--- src/rtl/fpu_config_loader.sv ---
// fpu_config_loader: fetches one 512-bit configuration line from memory on request
// and applies it to the convolution filter, image-geometry and address registers.
// Optional feature macro: FPU_CFG_TIMEOUT_EN adds a watchdog that briefly drops and
// re-raises the memory request if no return arrives within TIMEOUT_CYCLES cycles.
module fpu_config_loader #(
    parameter logic [31:0] CONFIG_ADDR    = 32'h0000_1000,
    parameter int unsigned TIMEOUT_CYCLES = 255
) (
    input  logic               clk,
    input  logic               rst,
    input  logic               load_config_start,
    input  logic               mapped_data_valid,
    input  logic [511:0]       data_mem,
    output logic               mapped_data_request,
    output logic [31:0]        address_mem,
    output logic               load_config_done,
    output logic signed [7:0]  filter [9],
    output logic [15:0]        image_width,
    output logic [15:0]        image_height,
    output logic [31:0]        start_address,
    output logic [31:0]        result_address
);

    typedef enum logic [1:0] {StIdle, StReq, StDone} state_t;

    state_t state_q;

    // Bits above the last field carry nothing for this block.
    logic unused_data;
    assign unused_data = ^data_mem[511:168];

`ifdef FPU_CFG_TIMEOUT_EN
    logic [31:0] cnt_q;
`else
    logic [31:0] unused_timeout;
    assign unused_timeout = TIMEOUT_CYCLES;
`endif

    // Fetch FSM; every output is a register updated here.
    always_ff @(posedge clk or posedge rst) begin
        if (rst) begin
            state_q             <= StIdle;
            mapped_data_request <= 1'b0;
            address_mem         <= '0;
            load_config_done    <= 1'b0;
            for (int i = 0; i < 9; i++) filter[i] <= '0;
            image_width         <= '0;
            image_height        <= '0;
            start_address       <= '0;
            result_address      <= '0;
`ifdef FPU_CFG_TIMEOUT_EN
            cnt_q               <= '0;
`endif
        end else begin
            unique case (state_q)
                StIdle: begin
                    load_config_done <= 1'b0;
                    if (load_config_start) begin
                        state_q             <= StReq;
                        mapped_data_request <= 1'b1;
                        address_mem         <= CONFIG_ADDR;
`ifdef FPU_CFG_TIMEOUT_EN
                        cnt_q               <= '0;
`endif
                    end
                end
                StReq: begin
                    if (mapped_data_valid) begin
                        for (int i = 0; i < 9; i++) filter[i] <= data_mem[8*i +: 8];
                        image_width         <= data_mem[87:72];
                        image_height        <= data_mem[103:88];
                        start_address       <= data_mem[135:104];
                        result_address      <= data_mem[167:136];
                        mapped_data_request <= 1'b0;
                        address_mem         <= '0;
                        load_config_done    <= 1'b1;
                        state_q             <= StDone;
`ifdef FPU_CFG_TIMEOUT_EN
                    end else if (!mapped_data_request) begin
                        // One-cycle gap is over: re-issue with a fresh count.
                        mapped_data_request <= 1'b1;
                        cnt_q               <= '0;
                    end else if (cnt_q == TIMEOUT_CYCLES - 1) begin
                        mapped_data_request <= 1'b0;
                        cnt_q               <= '0;
                    end else begin
                        cnt_q <= cnt_q + 32'd1;
`endif
                    end
                end
                StDone: begin
                    load_config_done <= 1'b0;
                    state_q          <= StIdle;
                end
                default: state_q <= StIdle;
            endcase
        end
    end

endmodule

--- config.mk ---
export PLATFORM = asap7
export DESIGN_NAME = fpu_config_loader
export DESIGN_NICKNAME = d
export VERILOG_FILES = /design/src/rtl/fpu_config_loader.sv
export SDC_FILE = /design/constraint.sdc
export NUM_CORES = 1
export LEC_CHECK = 0
export BUFFER_PORTS_ARGS = -buffer_cell BUFx4_ASAP7_75t_R
export CORE_AREA = 1 1 23.6 23.8
export CORNER = BC
export DETAILED_ROUTE_END_ITERATION = 10
export DIE_AREA = 0 0 24.6 24.8
export SYNTH_ARGS = -nofsm -noshare
export SYNTH_HDL_FRONTEND = slang
export SYNTH_SLANG_ARGS = --single-unit
--- constraint.sdc ---
# times in ps, capacitances in fF
create_clock -name clk -period 1079 [get_ports clk]
set_input_delay 215.8 -clock clk [delete_from_list [all_inputs] [get_ports clk]]
set_output_delay 215.8 -clock clk [all_outputs]
set_load 5 [all_outputs]
* Word level (Yosys, flattened, before mapping)
Index checks and enable logic that the tools add are counted.
** Cells by class
- Eq/ne operators :: 4
- Muxes and demuxes :: 11
- Reductions and logical operators :: 8
** Operators with widths (number)
- 2-to-1 mux 32 bit :: 2
- case mux 32 bit (2 select lines) :: 1
- AND reduction 2 bit :: 3
- 2-to-1 mux 2 bit :: 2
- != test 2 bit (second input constant) :: 2
- case mux 1 bit (2 select lines) :: 2
- case mux 2 bit (2 select lines) :: 1
- nonzero test 2 bit :: 2
- 2-to-1 mux 1 bit :: 3
- AND reduction 3 bit :: 1
- == test 2 x 1 -> 1 bit (second input constant) :: 1
- == test 2 bit (second input constant) :: 1
- zero test 2 bit :: 1
- OR reduction 2 bit :: 1
** Storage, ports and cells
- Bits in registers :: 204
- Input port bits :: 516
- Output and inout bits :: 202
- Word-level logic and storage cells :: 40

* Longest topological paths before layout
Gate-level depths: netlist of run 1.
- Depth in word-level cells :: 4
- Depth in mapped cells :: 5

* Least setup slack after synthesis of run 1
Ideal clock, no wire load.
- Path type :: input-to-reg
- From :: input port mapped_data_valid
- To :: register filter[15] in the netlist's numbering
- Setup time :: 14.7 ps
- Arrival :: 303.2 ps
- Data required time :: 1064.3 ps
- Setup slack :: 761.1 ps
- Cell stages on the path :: 5
- Buffers on the path :: 2
- Path through :: NAND2x2 BUFx3 BUFx2 OR3x1 OA21x2
** Between the ends
- Cells in the longest elaborated chain, start to end :: 1
** Ends and longest elaborated chain
- from (decl) :: RTL line 12 : input logic mapped_data_valid,
- AND reduction 2 bit (no line)
- to (decl) :: RTL line 17 : output logic signed [7:0] filter [9],
Every way passes these cells.
A chain may end at the register's enable or synchronous reset.

* Worst setup path after layout of run 1
- From :: input port mapped_data_valid
- To :: register image_width[13]
** Between the ends
- Cells in the longest elaborated chain, start to end :: 1
** Ends and longest elaborated chain
- AND reduction 2 bit (no line)
- to (signal assigned) :: RTL line 70 : image_width <= data_mem[87:72];
- to (decl) :: RTL line 18 : output logic [15:0] image_width,
Every way passes these cells.

==> metrics.md, run 1 <==
| Metric | Value |
|---|---|
| DRC violations left | 0 |
| CP top delay family | simple AND/OR/NAND/NOR gates |
| Critical path capture point type | register |
| Critical-path cell list | BUFx4 -> NAND2x2 -> NOR2x2 -> BUFx6f -> BUFx16f -> OA21x2 |
| Slew @ Worst Pin | 217 ps |
| Slew HR | 32.3% |
| Area of the mapped netlist | 112 µm² |
| Hold Fails Final Rpt | 0 |
| Layout Cells excl Fill | 1441 |
| Fin. max-slew vios | 0 |
| Remaining Overflow, GRT | 0 |
| CTS sink cnt | 172 |
| Worst clock skew | 5.65 ps |
| Syn Area/Cell | 0.144 µm² |
| CP peak stage delay | 94 ps |
| FMAX | 1.78 GHz |
| Largest net degree at the start of global routing | 124 |
| Crit path setup slack, layout | 518 ps |
| Ports | 718 |
| Synth warnings | 1 |
| Post-CTS Setup Bufs | 0 |
| H-Tree Depth | 4 |
| # Max-Cap Violations | 0 |
| CTS Buffer Depth | 2 |
| Leakage power | 0.0862 µW |
| Library cells used by synthesis | 15 |
| Pre-CTS setup slack | 528 ps |
| Total track usage | 7.22% |
| CTS tree | built |
| Worst Hold Margin | 41.2 ps |
| Worst Path Required | 1129 ps |
| Fin area | 163 µm² |
| Input/output buffers | 342 |
| Post-route clock period utilization | 52.0% |
| Crit path launch type | input port |
| # hold bufs at CTS | 0 |
| Vias | 8976 |
| Status | finished clean |
| Seq/Total Area, Yosys | 58.2% |
| RSZ-0062 raised after global routing | no |
| WS Path Type | input port to register |
| Critical path peak fanout | 68 |
| N_diodes | 0 |
| Detailed Route WL | 3650 µm |
| Setup-failing EPs final | 0 |
| Initial core utilization | 21.9% |
| Die Area | 610 µm² |
| CP max-delay cell | NOR2x2 |
| Via density | 6.23 |
| Hold Path Class | register to register |
| Commonest cells after routing, fill and taps aside | BUFx4 (342), DFFASRHQNx1 (172), TIEHIx1 (172) |
| Dpl cells | 1407 |
| Cells after Synth | 777 |
| Synth Register Bits | 172 |
| Placement Rows | 84 |
| Buf+Inv Stages, Crit Path | 3 |
| Share of cells above drive strength 1 | 43.6% |
| Detail Route Antenna Nets | 0 |
| Post_cts resized | 0 |
| Setup tns final | 0 ps |
| Core Region | 512 µm² |
| Peak VDD IR | 0.00201 V |
| Root buffer cell | BUFx8 |
| Layout Area Growth over Synthesis | 45.6% |
| Fillers | 2277 |
| DRT Pass-1 Iters | 5 |
| Most common cell after layout, fill and taps aside | BUFx4 |
| Fin nets | 1776 |
| Minimum clock period | 561 ps |
| Pwr dens | 9480 mW/mm² |
| Vias in the first global route | 8377 |
| Critical Path AT | 610 ps |
| Worst-Skew Late Latency | 62 ps |
| Routed wirelength normalized by instance count | 2.53 µm |
| Chip Width | 24.6 µm |
| Global placement routability congestion | 0.558 |
| Dpl cell area | 155 µm² |
| First-pass GRT wire length | 5230 µm |
| Final HPWL DP | 2680 µm |
| Chip height | 24.8 µm |
| Num CTS Buffers | 17 |
| Clk slew on worst S/H paths | 11 ps |
| DR iter-0 viols | 184 |
## synth_stat cells, drive strengths merged
library cell    n  share of area (%)
BUF            87                5.7
AO21            2               0.16
INV           172                6.7
TIELO           1              0.039
AND2            1              0.078
NAND2           2               0.21
AOI21           1               0.10
DFFASRHQN     172                 58
OA21          168                 15
OA211           1               0.10
TIEHI           1              0.039
NOR2            1               0.13
OR3           168                 13
## power breakdown
part           internal, µW  switching [µW]
Clock                   168             110
Combinational           365             442
Sequential              425            35.0
## area by class of cell
type | instances | area [µm²] | area share, %
clock buffers | 22 | 6.14 | 3.77
flip-flops and latches | 172 | 65.2 | 40.0
well taps | 168 | 4.90 | 3.01
multi-input cells | 344 | 32.7 | 20.1
clock inverters | 10 | 1.36 | 0.832
tie cells | 203 | 8.88 | 5.45
repair buffers | 350 | 36.2 | 22.2
inverters | 172 | 7.55 | 4.63
## cell families after synthesis
kind of cell,synth area share [%]
flops,58.2
simple gates,13.5
compound gates,15.7
other cells,0.0781
buf+inv,12.5
## per-layer routing
layer | vias up | part of all wire (%) | track usage, % | wire [µm]
M1 | 3185 | - | - | -
M2 | 4854 | 34 | 14.4 | 1260
M3 | 703 | 39 | 11.3 | 1420
M4 | 230 | 16 | 5.76 | 572
M5 | 4 | 11 | 4.98 | 392
M6 | 0 | 0 | 0 | 0
M7 | - | 0 | 0 | 0
## state kept, by name, summed over array words and instances (netlist names)
| name | flops |
|---|---|
| filter | 72 |
| result_address | 32 |
| image_height | 16 |
| load_config_done | 1 |
| image_width | 16 |
| state_q | 2 |
| address_mem | 1 |
| start_address | 32 |
## final timing paths
path | start | to | slack [ps] | depth (start not counted)
min in group asynchronous | rst | filter[55] | 188 | 2
worst max-delay path | mapped_data_valid | image_width[13] | 518 | 6
worst min register to register | load_config_done | load_config_done | 41 | 1
worst max register to register | state_q[1] | image_width[13] | 636 | 5
worst min-delay path | load_config_done | load_config_done | 41 | 1
max in group asynchronous | rst | filter[34] | 735 | 3
## stage by stage
stage / total power [µW] / util (%)
final: 1550 / 31.8
after global routing: 1600 / 31.8
after CTS: 1560 / 31.7
after detailed placement: 1270 / 30.2
after global placement: 1270 / 30.2
after floorplan: 993 / -
Power figures use the tool's default switching activity.
==> run 2, diff against run 1 <==
--- a/config.mk
+++ b/config.mk
@@ -6,10 +6,10 @@
 export NUM_CORES = 1
 export LEC_CHECK = 0
 export BUFFER_PORTS_ARGS = -buffer_cell BUFx4_ASAP7_75t_R
-export CORE_AREA = 1 1 23.6 23.8
+export CORE_AREA = 1 1 23.8 24
 export CORNER = BC
 export DETAILED_ROUTE_END_ITERATION = 10
-export DIE_AREA = 0 0 24.6 24.8
+export DIE_AREA = 0 0 24.8 25
 export SYNTH_ARGS = -nofsm -noshare
 export SYNTH_HDL_FRONTEND = slang
 export SYNTH_SLANG_ARGS = --single-unit
==> constraint.sdc (replaced) <==
# times in ps, capacitances in fF
create_clock -name clk -period 454 [get_ports clk]
set_input_delay 90.8 -clock clk [delete_from_list [all_inputs] [get_ports clk]]
set_output_delay 90.8 -clock clk [all_outputs]
set_load 5 [all_outputs]
==> run 2 against run 1 <==
Net effect: sequential share of layout area is 0.13 points higher; clock power is 130% higher; largest cell class unchanged; count of clock-buffer cells in the layout stayed put; combinational power is 130% higher; critical endpoint is now start_address[14]; hold slack worse by 0.40 ps; cell count hardly changed.
==> metrics.md, run 2 (same netlist as run 1, synthesis figures left out) <==
| Metric | Value |
|---|---|
| Status | finished clean |
| Post_cts resized | 0 (unchanged) |
| Clk slew on worst S/H paths | 10 ps (about the same) |
| Reg2Reg Setup Slack | 154 ps (-482 ps) |
| DRC violations left | 0 (unchanged) |
| Largest net degree at the start of global routing | 138 (+11%) |
| Pre-CTS setup slack | 126 ps (-402 ps) |
| Global placement routability congestion | 0.562 (+0.81%) |
| Reg2reg start | state_q[1] |
| Dpl cell area | 155 µm² (+0.30%) |
| Worst Path Required | 499 ps (-630 ps) |
| Layout Area Growth over Synthesis | 45.1% |
| Minimum clock period | 300 ps |
| Sequential cell area | 65.2 µm² (unchanged) |
| # Max-Cap Violations | 0 (unchanged) |
| Largest reg by FF count | filter |
| Max reg flops | 72 (unchanged) |
| Via density | 6.23 (about the same) |
| Die Area | 620 µm² (+1.6%) |
| Initial core utilization | 21.7% (-0.16 points) |
| Worst flop-to-flop path endpoint | start_address[14] |
| Slew HR | 13.1% (-19 points) |
| Input/output buffers | 342 (unchanged) |
| Chip height | 25 µm (+0.81%) |
| Fin area | 162 µm² (-0.32%) |
| Num CTS Buffers | 17 (unchanged) |
| Post-CTS Setup Bufs | 0 (unchanged) |
| Regs by FF count | filter x72, result_address x32, start_address x32 |
| Detail Route Antenna Nets | 0 (unchanged) |
| Commonest cells after routing, fill and taps aside | BUFx4 (342), DFFASRHQNx1 (172), TIEHIx1 (172) |
| Crit path launch type | register |
| Layout Cells excl Fill | 1442 (+0.069%) |
| CTS tree | built |
| Hold_sp | load_config_done |
| Hold Path Class | register to register |
| Root buffer cell | BUFx8 |
| Fillers | 2383 (+4.7%) |
| Fin nets | 1779 (+0.17%) |
| Setup-failing EPs final | 0 (unchanged) |
| FMAX | 3.34 GHz |
| Worst clock skew | 5.72 ps (+0.0710 ps) |
| # hold bufs at CTS | 0 (unchanged) |
| Leakage power | 0.0861 µW (-0.18%) |
| Vias in the first global route | 8520 (+1.7%) |
| Share of cells above drive strength 1 | 43.6% (+0.044 points) |
| Final core occ | 31.5% (-0.33 points) |
| Slew @ Worst Pin | 278 ps (+61.5 ps) |
| Most common cell after layout, fill and taps aside | BUFx4 |
| WS Path Type | register to register |
| Ports | 718 (unchanged) |
| Core Region | 516 µm² (+0.72%) |
| Hold Fails Final Rpt | 0 (unchanged) |
| Vias | 8983 (+0.078%) |
| N_diodes | 0 (unchanged) |
| Peak VDD IR | 0.00387 V (+93%) |
| Setup tns final | 0 ps (unchanged) |
| RSZ-0062 raised after global routing | no |
| Critical path peak fanout | 137 (+100%) |
| Total track usage | 7.21% (about the same) |
| Critical path capture point type | register |
| Hold Path Sink | load_config_done |
| Routed wirelength normalized by instance count | 2.55 µm (+0.62%) |
| Chip Width | 24.8 µm (+0.81%) |
| Fin. max-slew vios | 0 (unchanged) |
| CTS Buffer Depth | 2 (unchanged) |
| Detailed Route WL | 3670 µm (+0.69%) |
| DRT Pass-1 Iters | 4 (-1) |
| Worst-Skew Late Latency | 61 ps (about the same) |
| Crit path setup slack, layout | 154 ps (-364 ps) |
| Final HPWL DP | 2750 µm (+2.8%) |
| DR iter-0 viols | 191 (+3.8%) |
| Reg2reg path depth | 4 (-1) |
| H-Tree Depth | 4 (unchanged) |
| Critical Path AT | 344 ps (-266 ps) |
| Multi-input gate area | 32.7 µm² (unchanged) |
| Dpl cells | 1411 (+0.28%) |
| First-pass GRT wire length | 5300 µm (+1.4%) |
| CTS sink cnt | 172 (unchanged) |
| Post-route clock period utilization | 66.0% |
| Remaining Overflow, GRT | 0 (unchanged) |
| Pwr dens | 22400 mW/mm² (+140%) |
| Placement Rows | 84 (unchanged) |
| WHS Path Cells | 1 (unchanged) |
[run 2: cell types whose count changed in the layout (fill, tap and decap cells not counted), moves of 2 or more]
cell / before / now
BUFx8: 4 / 2
INVx4: 3 / 6
BUFx3: 3 / 5
INVx3: 3 / 1
CKINVDCx5p33: 2 / 0
BUFx6f: 3 / 5
[run 2: worst max-delay path, stage by stage, from the launching register on]
cell	delay, ps
DFFASRHQNx1	49
NAND2x2	52
BUFx6f	51
OR3x1	30
OA21x2	16
[run 2: worst max-delay path by stage]
stage / from / endpoint / slack [ps] / cells past startpoint
finish: state_q[1] / start_address[14] / 154 / 4
CTS: state_q[0] / filter[46] / 169 / 3
global placement: mapped_data_valid / filter[26] / 125 / 5
floorplan: rst / address_mem[12] / 39 / 1
global route: state_q[1] / start_address[14] / 152 / 4
detailed placement: mapped_data_valid / filter[46] / 126 / 5
[run 2: area by class of cell]
class	instances	share of cell area, %
clock buffer	22	3.75
clock inverter	8	0.449
inverter	172	4.65
multi-input combinational	344	20.1
sequential	172	40.1
tap	168	3.02
tie	203	5.47
timing repair buffer	353	22.4
[run 2: report_power, final]
part	internal [µW]	switching, µW	leakage (µW)
sequential	1010	94.8	0.0212
combinational	857	1030	0.0583
clock	393	252	0.00662
[run 2: per-layer routing]
layer / GRT usage [%] / wire length [µm] / share of wire, %
M6: 0 / 0 / 0
M4: 5.37 / 541 / 15
M2: 13.8 / 1240 / 34
M3: 12.2 / 1500 / 41
M5: 4.75 / 398 / 11
M7: 0 / 0 / 0
[run 2: metrics by stage]
step	hold slack [ps]	power, µW
after CTS	40.8	3680
final	40.8	3640
after floorplan	38.2	2360
after detailed placement	40.6	3020
after global routing	41.7	3770
after global placement	40.0	3020
==> run 3, diff against run 2 <==
==> constraint.sdc (replaced) <==
# times in ps, capacitances in fF
create_clock -name clk -period 250 [get_ports clk]
set_input_delay 50 -clock clk [delete_from_list [all_inputs] [get_ports clk]]
set_output_delay 50 -clock clk [all_outputs]
set_load 5 [all_outputs]
==> run 3 against run 2 <==
Net effect: non-clock buffer count grew 11; fmax grew 39%; global-route usage grew 0.30 points; core utilization grew 0.48 points; sequential cell count is the same; critical path type unchanged.
==> metrics.md, run 3 (same netlist as run 1, synthesis figures left out) <==
| Metric | Value |
|---|---|
| Setup tns final | 0 ps (unchanged) |
| Layout Area Growth over Synthesis | 47.3% |
| Worst clock skew | 4.09 ps (-1.63 ps) |
| Chip Width | 24.8 µm (unchanged) |
| Reg2Reg Setup Slack | 35 ps (-120 ps) |
| Critical Path AT | 263 ps (-82 ps) |
| Initial core utilization | 21.7% (unchanged) |
| Routed wirelength normalized by instance count | 2.65 µm (+3.9%) |
| DRT Pass-1 Iters | 4 (unchanged) |
| # Max-Cap Violations | 0 (unchanged) |
| RSZ-0062 raised after global routing | no |
| Status | finished clean |
| Worst-Skew Late Latency | 60 ps (about the same) |
| Hold Path Class | input port to async pin |
| Dpl cells | 1423 (+0.85%) |
| Most common cell after layout, fill and taps aside | BUFx4 |
| Final core occ | 32.0% (+0.48 points) |
| Minimum clock period | 215 ps (-84.2 ps) |
| N_diodes | 0 (unchanged) |
| Tot Pwr | 6710 µW (+84%) |
| CTS Buffer Depth | 2 (unchanged) |
| Detail Route Antenna Nets | 0 (unchanged) |
| Setup-failing EPs final | 0 (unchanged) |
| Vias | 9056 (+0.81%) |
| Critical path capture point type | register |
| Reg2reg path depth | 4 (unchanged) |
| # hold bufs at CTS | 0 (unchanged) |
| DR iter-0 viols | 110 (-42%) |
| CTS sink cnt | 172 (unchanged) |
| Via density | 6.22 (about the same) |
| Largest net degree at the start of global routing | 71 (-49%) |
| Worst Path Required | 297 ps (-201 ps) |
| Root buffer cell | BUFx8 |
| Largest reg by FF count | filter |
| Slew @ Worst Pin | 205 ps (-73.0 ps) |
| Global placement routability congestion | 0.564 (+0.34%) |
| Layout Cells excl Fill | 1455 (+0.90%) |
| Post_cts resized | 0 (unchanged) |
| Fin. max-slew vios | 0 (unchanged) |
| Clk slew on worst S/H paths | 11 ps (about the same) |
| Core Region | 516 µm² (unchanged) |
| Wire length on M2 | 1420 µm (+15%) |
| Fillers | 2349 (-1.4%) |
| Crit path launch type | register |
| Leakage power | 0.0876 µW (+1.8%) |
| CTS tree | built |
| WS Path Type | register to register |
| Critical path peak fanout | 70 (-49%) |
| CP peak stage delay | 50 ps (-2 ps) |
| Remaining Overflow, GRT | 0 (unchanged) |
| Max reg flops | 72 (unchanged) |
| Die Area | 620 µm² (unchanged) |
| Commonest cells after routing, fill and taps aside | BUFx4 (342), DFFASRHQNx1 (172), TIEHIx1 (172) |
| Pwr dens | 40700 mW/mm² (+81%) |
| Placement Rows | 84 (unchanged) |
| Hold Fails Final Rpt | 0 (unchanged) |
| Top Layer Used | M5 |
| Regs by FF count | filter x72, result_address x32, start_address x32 |
| CP top delay family | flip-flops |
| Vias in the first global route | 8388 (-1.5%) |
| Ports | 718 (unchanged) |
| Worst flop-to-flop path endpoint | start_address[13] |
| Chip height | 25 µm (unchanged) |
| Detailed Route WL | 3850 µm (+4.8%) |
| Post-route clock period utilization | 86.2% (+20 points) |
| Input/output buffers | 342 (unchanged) |
| Routed wl M3 | 1430 µm (-4.2%) |
| Post-CTS Setup Bufs | 0 (unchanged) |
| M4 wire len | 544 µm (+0.55%) |
| Slew HR | 35.9% (+23 points) |
| Total track usage | 7.51% (+0.30 points) |
| H-Tree Depth | 4 (unchanged) |
| Share of cells above drive strength 1 | 44.2% (+0.57 points) |
| Num CTS Buffers | 17 (unchanged) |
| Peak VDD IR | 0.00902 V (+130%) |
| Fin nets | 1790 (+0.62%) |
| CP max-delay cell | DFFASRHQNx1 |
| Critical-path cell list | NAND2x2 -> BUFx6f -> OR3x1 -> OA21x2 |
| Reg2reg start | state_q[1] |
| First-pass GRT wire length | 5450 µm (+2.8%) |
| FMAX | 4.64 GHz (+39%) |
| Final HPWL DP | 2950 µm (+7.1%) |
| Buf+Inv Stages, Crit Path | 1 (unchanged) |
| DRC violations left | 0 (unchanged) |
## run 3: cell count changes in the layout (fill, tap and decap cells not counted), sizes merged
| cell | before | now |
|---|---|---|
| CKINVDC | 0 | 4 |
| BUF | 375 | 383 |
| INV | 180 | 181 |
## run 3: metrics by stage
stage / hold WS (ps) / setup WS (ps) / instance area (µm²)
floorplan: 38.2 / 43.0 / 121
global placement: 39.9 / 57.2 / 157
detailed placement: 40.7 / 53.2 / 157
CTS: 1.24 / 52.9 / 165
global route: 1.96 / 36.0 / 165
finish: 5.66 / 34.5 / 165
## run 3: layout make-up
cell class | count | area (µm²) | share of cell area, %
Tap cell | 168 | 4.90 | 2.97
Timing Repair Buffer | 364 | 37.6 | 22.8
Multi-Input combinational cell | 344 | 32.7 | 19.8
Sequential cell | 172 | 65.2 | 39.5
Tie cell | 203 | 8.88 | 5.38
Inverter | 172 | 7.57 | 4.59
Clock buffer | 19 | 5.77 | 3.50
Clock inverter | 13 | 2.26 | 1.37
## run 3: worst max path at each step
stage / startpoint / endpoint / slack [ps] / depth (start not counted)
after floorplan: rst / address_mem[12] / 43 / 1
after global placement: mapped_data_valid / start_address[24] / 57 / 5
after detailed placement: mapped_data_valid / start_address[13] / 53 / 5
after CTS: address_mem[12] / address_mem[12] / 53 / 2
after global routing: state_q[1] / start_address[13] / 36 / 4
final: state_q[1] / start_address[13] / 35 / 4
## run 3: power by group
group          internal, µW  switching [µW]  total, µW
Sequential             1830             154       1990
Clock                   711             524       1230
Combinational          1570            1910       3490
## run 3: metal layers
metal	vias up	global-route usage, %
M1	3213	-
M2	4938	15.9
M3	688	11.3
M4	217	5.37
M5	0	5.43
M6	0	0
M7	-	0
## run 3: worst register-to-register path, stage delays in order (launching register included)
cell	delay (ps)
DFFASRHQNx1	50
NAND2x2	22
BUFx6f	22
OR3x1	92
OA21x2	16
